`config.mk`:
```
export PLATFORM = asap7
export DESIGN_NAME = mcycle_unit
export DESIGN_NICKNAME = d
export VERILOG_FILES = /design/src/rtl/mcycle_unit.sv
export SDC_FILE = /design/constraint.sdc
export NUM_CORES = 1
export LEC_CHECK = 0
export BUFFER_PORTS_ARGS = -buffer_cell BUFx3_ASAP7_75t_R
export CAP_MARGIN = 5
export CORE_ASPECT_RATIO = 0.7
export CORE_MARGIN = 1
export CORE_UTILIZATION = 63
export CORNER = BC
export CTS_CLUSTER_SIZE = 16
export DETAILED_ROUTE_END_ITERATION = 10
export GPL_ROUTABILITY_DRIVEN = 0
export PLACE_DENSITY = 0.83
export SYNTH_ARGS = -nofsm -noshare
export SYNTH_HDL_FRONTEND = slang
export SYNTH_SLANG_ARGS = --single-unit
```
`constraint.sdc`:
```
# times in ps, capacitances in fF
create_clock -name CLK -period 790 [get_ports CLK]
set_clock_uncertainty 15 [all_clocks]
set_input_delay 0 -clock CLK [delete_from_list [all_inputs] [get_ports CLK]]
set_output_delay 0 -clock CLK [all_outputs]
set_load 1 [all_outputs]
```
`src/rtl/mcycle_unit.sv`:
```
// rtl/mcycle_unit.sv - iterative shift-add multiplier / restoring divider with Busy stall.
// Optional MCYCLE_EARLY_TERM_EN: multiply stops once the remaining multiplier bits are all zero.
module mcycle_unit #(
  parameter int WIDTH = 32
) (
  input  logic             CLK,
  input  logic             RESET,
  input  logic             Start,
  input  logic [1:0]       MCycleOp,
  input  logic [WIDTH-1:0] Operand1,
  input  logic [WIDTH-1:0] Operand2,
  output logic [WIDTH-1:0] Result1,
  output logic [WIDTH-1:0] Result2,
  output logic             Busy
);
  localparam int CW = $clog2(WIDTH);

  typedef enum logic {IDLE = 1'b0, COMPUTING = 1'b1} state_t;

  state_t               state_q;
  logic                 is_div_q, neg_q, rem_neg_q;
  logic [CW-1:0]        count_q;
  logic [WIDTH-1:0]     op1_q, mplier_q, quot_q, rem_q, result1_q, result2_q;
  logic [2*WIDTH-1:0]   mcand_q, acc_q;

  logic                 is_signed, s1, s2, last;
  logic [WIDTH-1:0]     mag1, mag2, mplier_d, quot_d, quot_fix, rem_d, rem_fix;
  logic [2*WIDTH-1:0]   acc_d, mcand_d, prod_fix;
  logic [WIDTH:0]       shifted, trial;

  assign is_signed = ~MCycleOp[0];
  assign s1        = is_signed & Operand1[WIDTH-1];
  assign s2        = is_signed & Operand2[WIDTH-1];
  assign mag1      = s1 ? -Operand1 : Operand1;
  assign mag2      = s2 ? -Operand2 : Operand2;

  assign acc_d    = acc_q + (mplier_q[0] ? mcand_q : '0);
  assign mcand_d  = mcand_q << 1;
  assign mplier_d = mplier_q >> 1;

  // Partial remainder is bounded by the divisor, so only the trial subtraction needs the extra bit.
  assign shifted = {rem_q, quot_q[WIDTH-1]};
  assign trial   = shifted - {1'b0, mplier_q};
  assign rem_d   = trial[WIDTH] ? shifted[WIDTH-1:0] : trial[WIDTH-1:0];
  assign quot_d  = {quot_q[WIDTH-2:0], ~trial[WIDTH]};

  assign prod_fix = neg_q ? -acc_d : acc_d;
  assign quot_fix = neg_q ? -quot_d : quot_d;
  assign rem_fix  = rem_neg_q ? -rem_d : rem_d;

`ifdef MCYCLE_EARLY_TERM_EN
  assign last = (count_q == CW'(WIDTH - 1)) || (!is_div_q && (mplier_d == '0));
`else
  assign last = (count_q == CW'(WIDTH - 1));
`endif

  always_ff @(posedge CLK or posedge RESET) begin
    if (RESET) begin
      state_q   <= IDLE;
      is_div_q  <= 1'b0;
      neg_q     <= 1'b0;
      rem_neg_q <= 1'b0;
      count_q   <= '0;
      op1_q     <= '0;
      mplier_q  <= '0;
      quot_q    <= '0;
      rem_q     <= '0;
      mcand_q   <= '0;
      acc_q     <= '0;
      result1_q <= '0;
      result2_q <= '0;
    end else begin
      case (state_q)
        IDLE: begin
          if (Start) begin
            state_q   <= COMPUTING;
            is_div_q  <= MCycleOp[1];
            neg_q     <= s1 ^ s2;
            rem_neg_q <= s1;
            count_q   <= '0;
            op1_q     <= Operand1;
            mplier_q  <= mag2;
            quot_q    <= mag1;
            rem_q     <= '0;
            mcand_q   <= {{WIDTH{1'b0}}, mag1};
            acc_q     <= '0;
          end
        end
        COMPUTING: begin
          count_q <= count_q + 1'b1;
          if (is_div_q) begin
            rem_q  <= rem_d;
            quot_q <= quot_d;
          end else begin
            acc_q    <= acc_d;
            mcand_q  <= mcand_d;
            mplier_q <= mplier_d;
          end
          if (last) begin
            state_q <= IDLE;
            if (!is_div_q) begin
              result1_q <= prod_fix[WIDTH-1:0];
              result2_q <= prod_fix[2*WIDTH-1:WIDTH];
            end else if (mplier_q == '0) begin
              // Divide by zero reports all-ones quotient and the untouched dividend.
              result1_q <= '1;
              result2_q <= op1_q;
            end else begin
              result1_q <= quot_fix;
              result2_q <= rem_fix;
            end
          end
        end
      endcase
    end
  end

  assign Busy    = ((state_q == IDLE) & Start) | (state_q == COMPUTING);
  assign Result1 = result1_q;
  assign Result2 = result2_q;
endmodule

```
**Word level (Yosys, flattened, before mapping)**

Index checks and enable logic that the tools add are counted.

- Output and inout bits: 65
- Word-level logic and storage cells: 69
- Input port bits: 69
- Flip-flop bits (word level): 329

- Reductions and logical operators: 5
- Multiplexer cells: 31
- Equality and inequality tests: 4
- Bitwise operators: 8
- $add $sub $neg: 8

Operators by type and width:

| cell | number |
|---|---|
| 32-bit 2-to-1 mux | 15 |
| 64-bit 2-to-1 mux | 6 |
| 64-bit case mux with 2 select lines | 2 |
| 32-bit case mux with 2 select lines | 3 |
| 32-bit negation | 4 |
| 64-bit adder | 1 |
| 64-bit negation | 1 |
| 33-bit by 32-bit subtractor with 33-bit output | 1 |
| 32-bit zero test | 1 |
| 5-bit case mux with 2 select lines | 1 |
| 2-bit AND reduction | 4 |
| 5-bit by 1-bit adder with 5-bit output, second input constant | 1 |
| 5-bit equality test, second input constant | 1 |
| 5-bit 2-to-1 mux | 1 |
| 2-bit != test, second input constant | 2 |
| 1-bit bitwise AND | 3 |
| 1-bit NOT | 3 |
| 1-bit 2-to-1 mux | 2 |
| 2-bit by 1-bit != test with 1-bit output, second input constant | 1 |
| 1-bit case mux with 2 select lines | 1 |
| 1-bit bitwise OR | 1 |
| 1-bit bitwise XOR | 1 |

**Longest topological paths before layout**

Gate-level depths: netlist (run 1).

- Word-level depth: 6
- Depth in mapped cells: 27
- Mapped depth without buffers: 18

**Worst setup path after synthesis (run 1)**

No wires, ideal clock.

- Path kind: flip-flop to flip-flop
- Start: register mplier_q[0]
- End: register result2_q[19] (netlist: Result2[19])
- Data required time: 760.3 ps
- Stages on the path, launching flop included: 28
- Setup slack: 56.9 ps
- Period minus slack after synthesis: 733.1 ps
- Arrival: 703.4 ps
- Path through: DFFASRHQNx1 -> BUFx3 -> BUFx3 -> BUFx3 -> BUFx2 -> BUFx2 -> BUFx2 -> BUFx2 -> BUFx2 -> BUFx2 -> NOR2x1 -> FAx1 -> AO21x1 -> AO221x1 -> AO32x1 -> AO22x1 -> XNOR2x2 -> AND5x1 -> AND5x1 -> AND5x1 -> BUFx3 -> AND4x2 -> AND4x1 -> AND3x1 -> NOR2x1 -> XNOR2x2 -> AO21x1 -> OA22x2

- Longest elaborated chain between the ends: 6
- Elaborated cells between the ends (all ways): 11
- Classes of those cells: add/sub (4); mux (6); reduce/logical (1)

Ends and longest elaborated chain:

| item | RTL line | source |
|---|---|---|
| start: declaration | 23 | `logic [WIDTH-1:0] op1_q, mplier_q, quot_q, rem_q, result1_q, result2_q;` |
| start signal: assignment | 82 | `mplier_q <= mag2;` |
| start signal: assignment | 97 | `mplier_q <= mplier_d;` |
| branches (longest 5 deep; another with 64-bit adder) | n/a |  |
| 32-bit 2-to-1 mux (*) | 101 | `if (!is_div_q) begin` |
| end signal: assignment | 103 | `result2_q <= prod_fix[2*WIDTH-1:WIDTH];` |
| end signal: assignment | 107 | `result2_q <= op1_q;` |
| end signal: assignment | 110 | `result2_q <= rem_fix;` |
| end: declaration | 23 |  |

Every way passes the cells marked *.
A chain may end at the register's enable or synchronous reset.

**Worst setup path after layout (run 1)**

- Start: register mplier_q[0]
- End: register result2_q[26] (netlist: Result2[26])

The elaborated chain is that of the path after synthesis.

==> key figures, run 1 <==
STA
  – Unrepaired setup endpoints after global routing: no
  – Setup violators final: 0
  – Worst Hold Margin: a little over 4 ps
  – Worst-margin pin slew: ~330 ps
  – Tmin final: 705.9 ps
  – Highest clock rate: between 1000 and 1500 MHz
  – Fin. max-slew vios: 18
  – Slew margin rel.: -3.033%
  – Setup TNS: 0 ps
  – Fin. Hold Viols: 0
  – Tcrit/Tclk final: 89.35%

Placement
  – Final HPWL DP: 9505 um
  – IO buf count: approximately 130
  – Placed insts: 4089
  – Placed cell areas: 494.4 sq um

Synthesis
  – Register area share after synthesis: 25.87%
  – Avg Inst Size Synth: 0.1302 sq um
  – Synth Warn #: 1
  – Netlist Area Pre-Place: between 400 and 500 sq um
  – Syn Inst Count: 3704
  – Yosys top cell by area: DFFASRHQNx1
  – Yosys reg bits: 329
  – Synth unique cells: 42
  – Top cell type's share of synthesized area: 25.87%
  – Top FF cell, synth: DFFASRHQNx1
  – Share of flip-flops with an asynchronous set or reset: 100.0%
  – Synth area leaders: DFFASRHQNx1, XNOR2x2, OA21x2, BUFx2, AO21x1

Setup path
  – Crit. End Element: register
  – CP arrival: 745 ps
  – Crit Path Max Fanout: 84
  – Critical Path RT: 829 ps
  – Setup crit start kind: register
  – Kind of critical path: register to register

Floorplan
  – # IOs: 134
  – Die ar.: about 880 sq um
  – Core area: 757.2 sq um
  – Die Y: approximately 25 um
  – # rows: 85
  – DIE WIDTH: approximately 35 um
  – Initial Util: 63.67%

Routing
  – Pre-antenna DRT Iters: 7
  – Via count: 42290
  – Avg WL per Cell: 3.048 um
  – Initial DRC count: 1300
  – DRC Markers: 0
  – Final ANT Viol Nets: 0
  – WL final: 13930 um
  – Vias per cell: 9.257

Outcome
  – Failing checks: max-slew violations
  – Status: finished, violations left

Clock network
  – H-tree depth: 1
  – Latest clock arrival within the worst-skew pair: between 70 and 80 ps
  – Max clock buf depth: 3
  – Cts bufs inserted: 24
  – TritonCTS clock tree: built
  – # hold bufs at CTS: 453
  – Root buf cell: BUFx8
  – Clock slew at reported path FFs: 11 ps
  – Post-CTS sizing: 0
  – CTS sink count: 329
  – Post-CTS setup buffers: 0

GRT
  – GR Overflow Total: 0
  – First-pass GRT wire length: roughly 20000 um
  – Vias in the first global route: 35280
  – GR Util All Layers: between 10% and 20%
  – Largest net degree at the start of global routing: 102

Layout
  – Area Overhead vs Synth: 11.00%
  – Final Cell Area: 535.2 sq um
  – Commonest non-fill, non-tap cell in the layout: BUFx2
  – Fraction of layout cells with a size suffix above 1: 43.46%
  – Nets: between 4000 and 5000
  – Antenna cells: 0
  – Finished Core Util: 70.68%
  – Fillers: about 3500
  – FF+latch area: 124.7 sq um
  – Post-Layout Cell Count: 4569
  – Commonest cells after routing, fill and taps aside: BUFx2, XNOR2x2, DFFASRHQNx1, TIEHIx1, OA21x2
  – Area of the multi-input gates: 323.5 sq um

Power and ir drop
  – LEAKAGE: 323.0 nW
  – Power per standard cell area: 15440 mW/mm^2
  – Peak VDD IR: ~6200 uV

Job
  – Max cap viols: 0

Worst hold path
  – Worst hold path type: primary input to asynchronous set/reset pin
[metrics by stage]
stage	setup WS [ps]	total power, W
floorplan	56.93	0.006788
global placement	180.7	0.007381
detailed placement	175.3	0.007424
CTS	168.4	0.008070
global route	130.5	0.008427
finish	84.14	0.008263
[flip-flops by register name, summed over array words and instances (netlist names)]
| name | flops |
|---|---|
| Result1 | 32 |
| Result2 | 32 |
| acc_q | 64 |
| count_q | 5 |
| is_div_q | 1 |
| mcand_q | 64 |
| mplier_q | 32 |
| neg_q | 1 |
| op1_q | 32 |
| quot_q | 32 |
| rem_neg_q | 1 |
| rem_q | 32 |
| state_q | 1 |
[cells by family (layout without fill, tap and decap cells)]
logic type | after synthesis | count (layout) | synth area share (%)
flip-flops | 329 | 329 | 25.87
buffers and inverters | 566 | 890 | 7.061
AO/OA/AOI/OAI | 1184 | 1184 | 29.50
adder cells (fa/ha/maj) | 41 | 41 | 1.146
AND/OR/NAND/NOR | 1176 | 1176 | 22.88
other | 1 | 329 | 0.009072
XOR/XNOR | 407 | 407 | 13.54
[worst paths after layout]
kind / startpoint / end / slack, ps / cells past startpoint
max: mplier_q[0] / Result2[26] / 84 / 16
min: RESET / acc_q[10] / 4 / 9
max reg2reg: mplier_q[0] / Result2[26] / 84 / 16
min reg2reg: Result1[17] / Result1[17] / 24 / 1
max in group asynchronous: RESET / acc_q[56] / 664 / 9
min in group CLK: Operand1[26] / op1_q[26] / 6 / 8
[cells in the mapped netlist (all sizes together) (93+ instances only)]
cell       number
XNOR2         357
AND3          163
OAI22         106
INV           251
OR2           156
OR3           127
NOR2          100
OA211         107
AOI21         104
AO21          234
OA21          272
OR4           110
OAI21          93
AND2          167
BUF           315
DFFASRHQN     329
NAND2         165
[power breakdown]
part           internal [W]  switching [W]  total, W
Clock              0.000274       0.000242  0.000515
Combinational       0.00320        0.00302   0.00622
Sequential         0.000986       0.000537   0.00152
[worst max-delay path, cell delays in order, from the launching register on]
cell and delay [ps]:
DFFASRHQNx1 55, BUFx6f 27, BUFx6f 39, OR5x1 69, AND3x1 29, OR2x2 31, OR3x1 25, OR4x1 28
AND3x1 27, XOR2x2 29, AND4x1 22, AND5x1 33, AND5x1 39, AO21x1 17, XNOR2x2 25, AO21x1 16
OAI22x1 12
[routing by layer]
| layer | wire length, um | part of all wire (%) | GRT usage (%) | vias up |
|---|---|---|---|---|
| M2 | 4204 | 30 | 43.84 | 22620 |
| M5 | 351 | 2.5 | 2.622 | 39 |
| M1 | - | - | - | 14320 |
| M7 | 5 | 0.036 | 0 | - |
| M4 | 3048 | 22 | 9.476 | 432 |
| M6 | 20 | 0.14 | 0 | 4 |
| M3 | 6297 | 45 | 33.90 | 4880 |
[layout make-up]
class | count | share of cell area, %
Multi-Input combinational cell | 2808 | 60.45
Sequential cell | 329 | 23.30
Timing Repair Buffer | 613 | 8.903
Tie cell | 329 | 2.689
Inverter | 251 | 2.057
Clock buffer | 25 | 1.417
Tap cell | 213 | 1.161
Clock inverter | 1 | 0.01907
(Power assumes the default switching activity.)
==> run 2: changes to the inputs <==
Settings changed: CTS_BUF_LIST set to BUFx4_ASAP7_75t_R BUFx8_ASAP7_75t_R, SKIP_CTS_REPAIR_TIMING set to 1.
==> run 2 against run 1 <==
  * The run ends with negative hold slack unresolved
  * Sequential cell count did not move
  * First-iteration DRC count fell by 2.7%
  * Non-clock buffer count fell by 79
  * Global-route usage fell by 1.6 points
  * Critical path depth did not move
  * Combinational power barely moved
  * Cell count fell by 0.85%
==> key figures, run 2 (synthesis results as in run 1) <==
Job
  – Max cap viols: 0

Worst hold path
  – Worst hold path type: primary input to asynchronous set/reset pin

Clock network
  – Clock slew at reported path FFs: roughly 13 ps
  – Cts bufs inserted: 39
  – H-tree depth: 2
  – CTS sink count: 329
  – Latest clock arrival within the worst-skew pair: 69 ps
  – Max clock buf depth: 3
  – Root buf cell: BUFx8
  – TritonCTS clock tree: built

Layout
  – Area Overhead vs Synth: 10.24%
  – Fraction of layout cells with a size suffix above 1: ~43%
  – Commonest non-fill, non-tap cell in the layout: BUFx2
  – Commonest cells after routing, fill and taps aside: BUFx2, XNOR2x2, DFFASRHQNx1, TIEHIx1, OA21x2
  – Antenna cells: 0
  – Nets: approximately 4400
  – Post-Layout Cell Count: 4530
  – Biggest regs: acc_q x64, mcand_q x64
  – Fillers: 3638

Setup path
  – Worst r2r dst: Result2[26]
  – Kind of critical path: register to register
  – R2R setup slack: approximately 83 ps
  – CP arrival: 742 ps
  – R2r startpoint: mplier_q[0]
  – Crit. End Element: register
  – Reg2reg path depth: 16
  – Crit Path Max Fanout: 84
  – Setup crit start kind: register
  – Critical Path RT: 825 ps

Placement
  – Placed insts: 4089
  – Final HPWL DP: 9505 um
  – IO buf count: ~130

STA
  – Tmin final: 706.8 ps
  – Highest clock rate: 1415 MHz
  – Fin. max-slew vios: 0
  – Setup TNS: 0 ps
  – Tcrit/Tclk final: 89.47%
  – Slew margin rel.: 1.259%
  – Fin. Hold Viols: 1
  – Worst Hold Margin: -0.5210 ps
  – Worst-margin pin slew: approximately 320 ps
  – Unrepaired setup endpoints after global routing: no
  – Setup violators final: 0

GRT
  – Vias in the first global route: 32150
  – Largest net degree at the start of global routing: 102
  – GR Util All Layers: 16.67%
  – First-pass GRT wire length: around 19000 um
  – GR Overflow Total: 0

Power and ir drop
  – LEAKAGE: 319.5 nW
  – Final Power: 0.008251 W
  – Power per standard cell area: 15520 mW/mm^2
  – Peak VDD IR: around 6800 uV

Outcome
  – Status: finished, violations left
  – Failing checks: negative hold slack

Floorplan
  – Die ar.: 881.7 sq um
  – # rows: 85
  – Die Y: between 20 and 30 um
  – # IOs: between 100 and 150
  – Initial Util: 63.67%
  – DIE WIDTH: about 35 um
  – Core area: 757.2 sq um

Routing
  – Avg WL per Cell: roughly 3 um
  – WL final: 13610 um
  – Via count: 41600
  – Final ANT Viol Nets: 0
  – Initial DRC count: roughly 1300
  – Vias per cell: 9.184
  – DRC Markers: 0
  – Pre-antenna DRT Iters: 5
-- run 2: metal layers --
layer | wire length (um) | part of all wire (%) | track usage [%] | vias to the layer above
M5 | 306 | 2.2 | 2.247 | 31
M6 | 28 | 0.21 | 0 | 4
M1 | - | - | - | 14210
M3 | 6105 | 45 | 29.07 | 4748
M2 | 4159 | 31 | 42.39 | 22190
M7 | 5 | 0.037 | 0 | -
M4 | 3002 | 22 | 8.864 | 419
-- run 2: stage by stage --
step	instance area, sq um	hold WS [ps]	setup WS [ps]	utilization [%]
floorplan	496.5	-10.12	56.93	-
global placement	494.4	2.721	180.7	65.29
detailed placement	494.4	2.793	175.3	65.29
CTS	504.2	-73.56	172.4	66.58
global route	531.5	1.502	133.8	70.19
finish	531.5	-0.5210	83.21	70.19
-- run 2: power by group --
group          leakage [nW]  switching, W  total (W)  internal (W)
Sequential             37.7      0.000534    0.00152      0.000986
Clock                  8.23      0.000246   0.000545      0.000299
Combinational           273       0.00300    0.00619       0.00318
-- run 2: layout make-up --
| type | count | area, sq um | area share, % |
|---|---|---|---|
| Multi-Input combinational cell | 2808 | 323.5 | 60.87 |
| Sequential cell | 329 | 124.7 | 23.46 |
| Timing Repair Buffer | 534 | 41.89 | 7.881 |
| Tie cell | 329 | 14.39 | 2.707 |
| Inverter | 251 | 11.01 | 2.071 |
| Clock buffer | 57 | 9.171 | 1.725 |
| Tap cell | 213 | 6.211 | 1.169 |
| Clock inverter | 9 | 0.6124 | 0.1152 |
-- run 2: critical path, stage by stage (launching register included) --
cell,delay [ps]
DFFASRHQNx1,57
BUFx6f,26
BUFx6f,41
OR5x1,68
AND3x1,29
OR2x2,32
OR3x1,25
OR4x1,28
AND3x1,26
XOR2x2,30
AND4x1,22
AND5x1,33
AND5x1,39
AO21x1,17
XNOR2x2,25
AO21x1,16
OAI22x1,12
-- run 2: worst max-delay path by stage --
| stage | slack [ps] | endpoint | from | cells past startpoint |
|---|---|---|---|---|
| 4_1_cts | 172 | Result2[30] | mplier_q[0] | 18 |
| 3_5_place_dp | 175 | Result2[30] | mplier_q[0] | 18 |
| 6_report | 83 | Result2[26] | mplier_q[0] | 16 |
| 2_1_floorplan | 57 | Result2[19] | mplier_q[0] | 27 |
| 5_1_grt | 134 | Result2[26] | mplier_q[0] | 16 |
| 3_3_place_gp | 181 | Result2[30] | mplier_q[0] | 18 |
==> run 3: changes to the inputs <==
Clock period 790 ps to 700 ps, I/O delays scaled along.
==> run 3 against run 2 <==
  * The flow still finishes with violations (negative hold slack)
  * Non-clock buffer count increased by 6
  * Sequential share of layout area about the same
  * Register-to-register slack lost 14 ps
  * Global-route usage down 0.061 points
  * Setup slack got worse by 14 ps
  * Die area is the same
  * Critical path type unchanged
==> key figures, run 3 (synthesis results as in run 1) <==
Layout
  – Fillers: 3613
  – Antenna cells: 0
  – Area of the multi-input gates: around 320 sq um
  – Nets: 4369
  – Fraction of layout cells with a size suffix above 1: 43.08%
  – Area Overhead vs Synth: 10.32%
  – Commonest cells after routing, fill and taps aside: BUFx2, XNOR2x2, DFFASRHQNx1, TIEHIx1, OA21x2
  – Final Cell Area: between 500 and 600 sq um
  – Commonest non-fill, non-tap cell in the layout: BUFx2
  – Biggest regs: acc_q x64, mcand_q x64
  – FF+latch area: 124.7 sq um

Power and ir drop
  – LEAKAGE: 319.6 nW
  – Peak VDD IR: ~8000 uV
  – Power per standard cell area: 17440 mW/mm^2

Routing
  – Vias per cell: 9.195
  – Avg WL per Cell: just under 3 um
  – Initial DRC count: between 1000 and 1500
  – Final ANT Viol Nets: 0
  – WL final: 13530 um
  – DRC Markers: 0
  – Via count: roughly 42000
  – Pre-antenna DRT Iters: 6

Job
  – Max cap viols: 0

Setup path
  – Worst r2r dst: Result2[30]
  – Crit Path Max Fanout: 45
  – Crit. End Element: register
  – Reg2reg path depth: 18
  – Kind of critical path: register to register
  – Setup crit start kind: register
  – R2r startpoint: mplier_q[0]
  – Critical Path RT: 736 ps
  – Slowest stage delay, CP: 69 ps
  – CP max stage cell: DFFASRHQNx1
  – R2R setup slack: between 60 and 70 ps
  – CP Cell Sequence: BUFx6f > BUFx3 > BUFx3 > NOR2x1 > XNOR2x2 > NAND2x1 > AO21x1 > OA21x2 > AND2x2 > AND4x1 > OR5x1 > AND5x1 > AND4x1 > AND5x1 > AO21x1 > XNOR2x2 > OA21x2 > AOI22x1
  – CP arrival: ~670 ps

STA
  – Tcrit/Tclk final: 90.13%
  – Worst-margin pin slew: between 300 and 400 ps
  – Unrepaired setup endpoints after global routing: no
  – Fin. Hold Viols: 2
  – Highest clock rate: 1585 MHz
  – Worst Hold Margin: -0.08451 ps
  – Slew margin rel.: 4.275%
  – Setup violators final: 0
  – Setup TNS: 0 ps
  – Fin. max-slew vios: 0
  – Tmin final: 630.9 ps

GRT
  – First-pass GRT wire length: 18660 um
  – GR Util All Layers: 16.61%
  – Largest net degree at the start of global routing: 93
  – GR Overflow Total: 0
  – Vias in the first global route: 32100

Clock network
  – Root buf cell: BUFx8
  – TritonCTS clock tree: built
  – CTS sink count: 329
  – Clock slew at reported path FFs: approximately 13 ps
  – Max clock buf depth: 3
  – Cts bufs inserted: 39
  – H-tree depth: 2
  – Latest clock arrival within the worst-skew pair: 70 ps

Floorplan
  – # IOs: about 130
  – Die ar.: between 800 and 900 sq um
  – Die Y: about 25 um
  – Initial Util: a little under two thirds
  – # rows: 85
  – DIE WIDTH: 35.06 um
  – Core area: between 700 and 800 sq um

Placement
  – Final HPWL DP: 9528 um
  – IO buf count: approximately 130
  – Placed cell areas: 494.6 sq um

Worst hold path
  – Worst hold path type: primary input to asynchronous set/reset pin

Outcome
  – Status: finished, violations left
  – Failing checks: negative hold slack
-- run 3: per-stage QoR --
stage          worst slack, ps  total power [W]  hold WS, ps  utilization (%)  cells
2_1_floorplan            2.621         0.007665       -10.12                -   4032
3_3_place_gp             97.97         0.008330        2.829            65.32   4091
3_5_place_dp             91.40         0.008377        3.057            65.32   4091
4_1_cts                  87.60         0.008977       -73.80            66.58   4159
5_1_grt                  66.98         0.009479       0.1821            70.24   4538
6_report                 69.09         0.009278     -0.08451            70.24   4538
-- run 3: where the power goes --
part	internal [W]	leakage, nW	total, W	switching (W)
Sequential	0.00111	37.7	0.00172	0.000605
Clock	0.000318	7.97	0.000600	0.000282
Combinational	0.00358	274	0.00696	0.00338
Total	0.00501	320	0.00928	0.00427
-- run 3: layer usage --
metal / global-route usage, % / routed length, um / share of wire, % / vias up
M3: 28.88 / 6060 / 45 / 4943
M5: 2.292 / 260 / 1.9 / 23
M2: 43.23 / 4157 / 31 / 22160
M1: - / - / - / 14230
M6: 0 / 23 / 0.17 / 0
M4: 7.835 / 3029 / 22 / 370
M7: 0 / 0 / 0 / -
-- run 3: layout make-up --
cell class / instances / share of cell area (%)
multi-input combinational: 2808 / 60.83
sequential: 329 / 23.45
timing repair buffer: 540 / 7.982
tie: 329 / 2.706
inverter: 251 / 2.070
clock buffer: 52 / 1.601
tap: 213 / 1.168
clock inverter: 16 / 0.2001
-- run 3: worst max path at each step --
stage | from | end | slack (ps) | depth (start not counted)
after floorplan | mplier_q[0] | Result2[19] | 3 | 27
after global placement | mplier_q[0] | Result2[30] | 98 | 18
after detailed placement | mplier_q[0] | Result2[30] | 91 | 18
after CTS | mplier_q[0] | Result2[30] | 88 | 18
after global routing | mplier_q[0] | Result2[30] | 67 | 18
final | mplier_q[0] | Result2[30] | 69 | 18
-- run 3: critical path: cells and delay by family (launching register included) --
kind,cells,cell delay (ps)
buf+inv,3,123
xor+xnor,2,55
compound gates,5,98
flops,1,69
simple gates,8,191
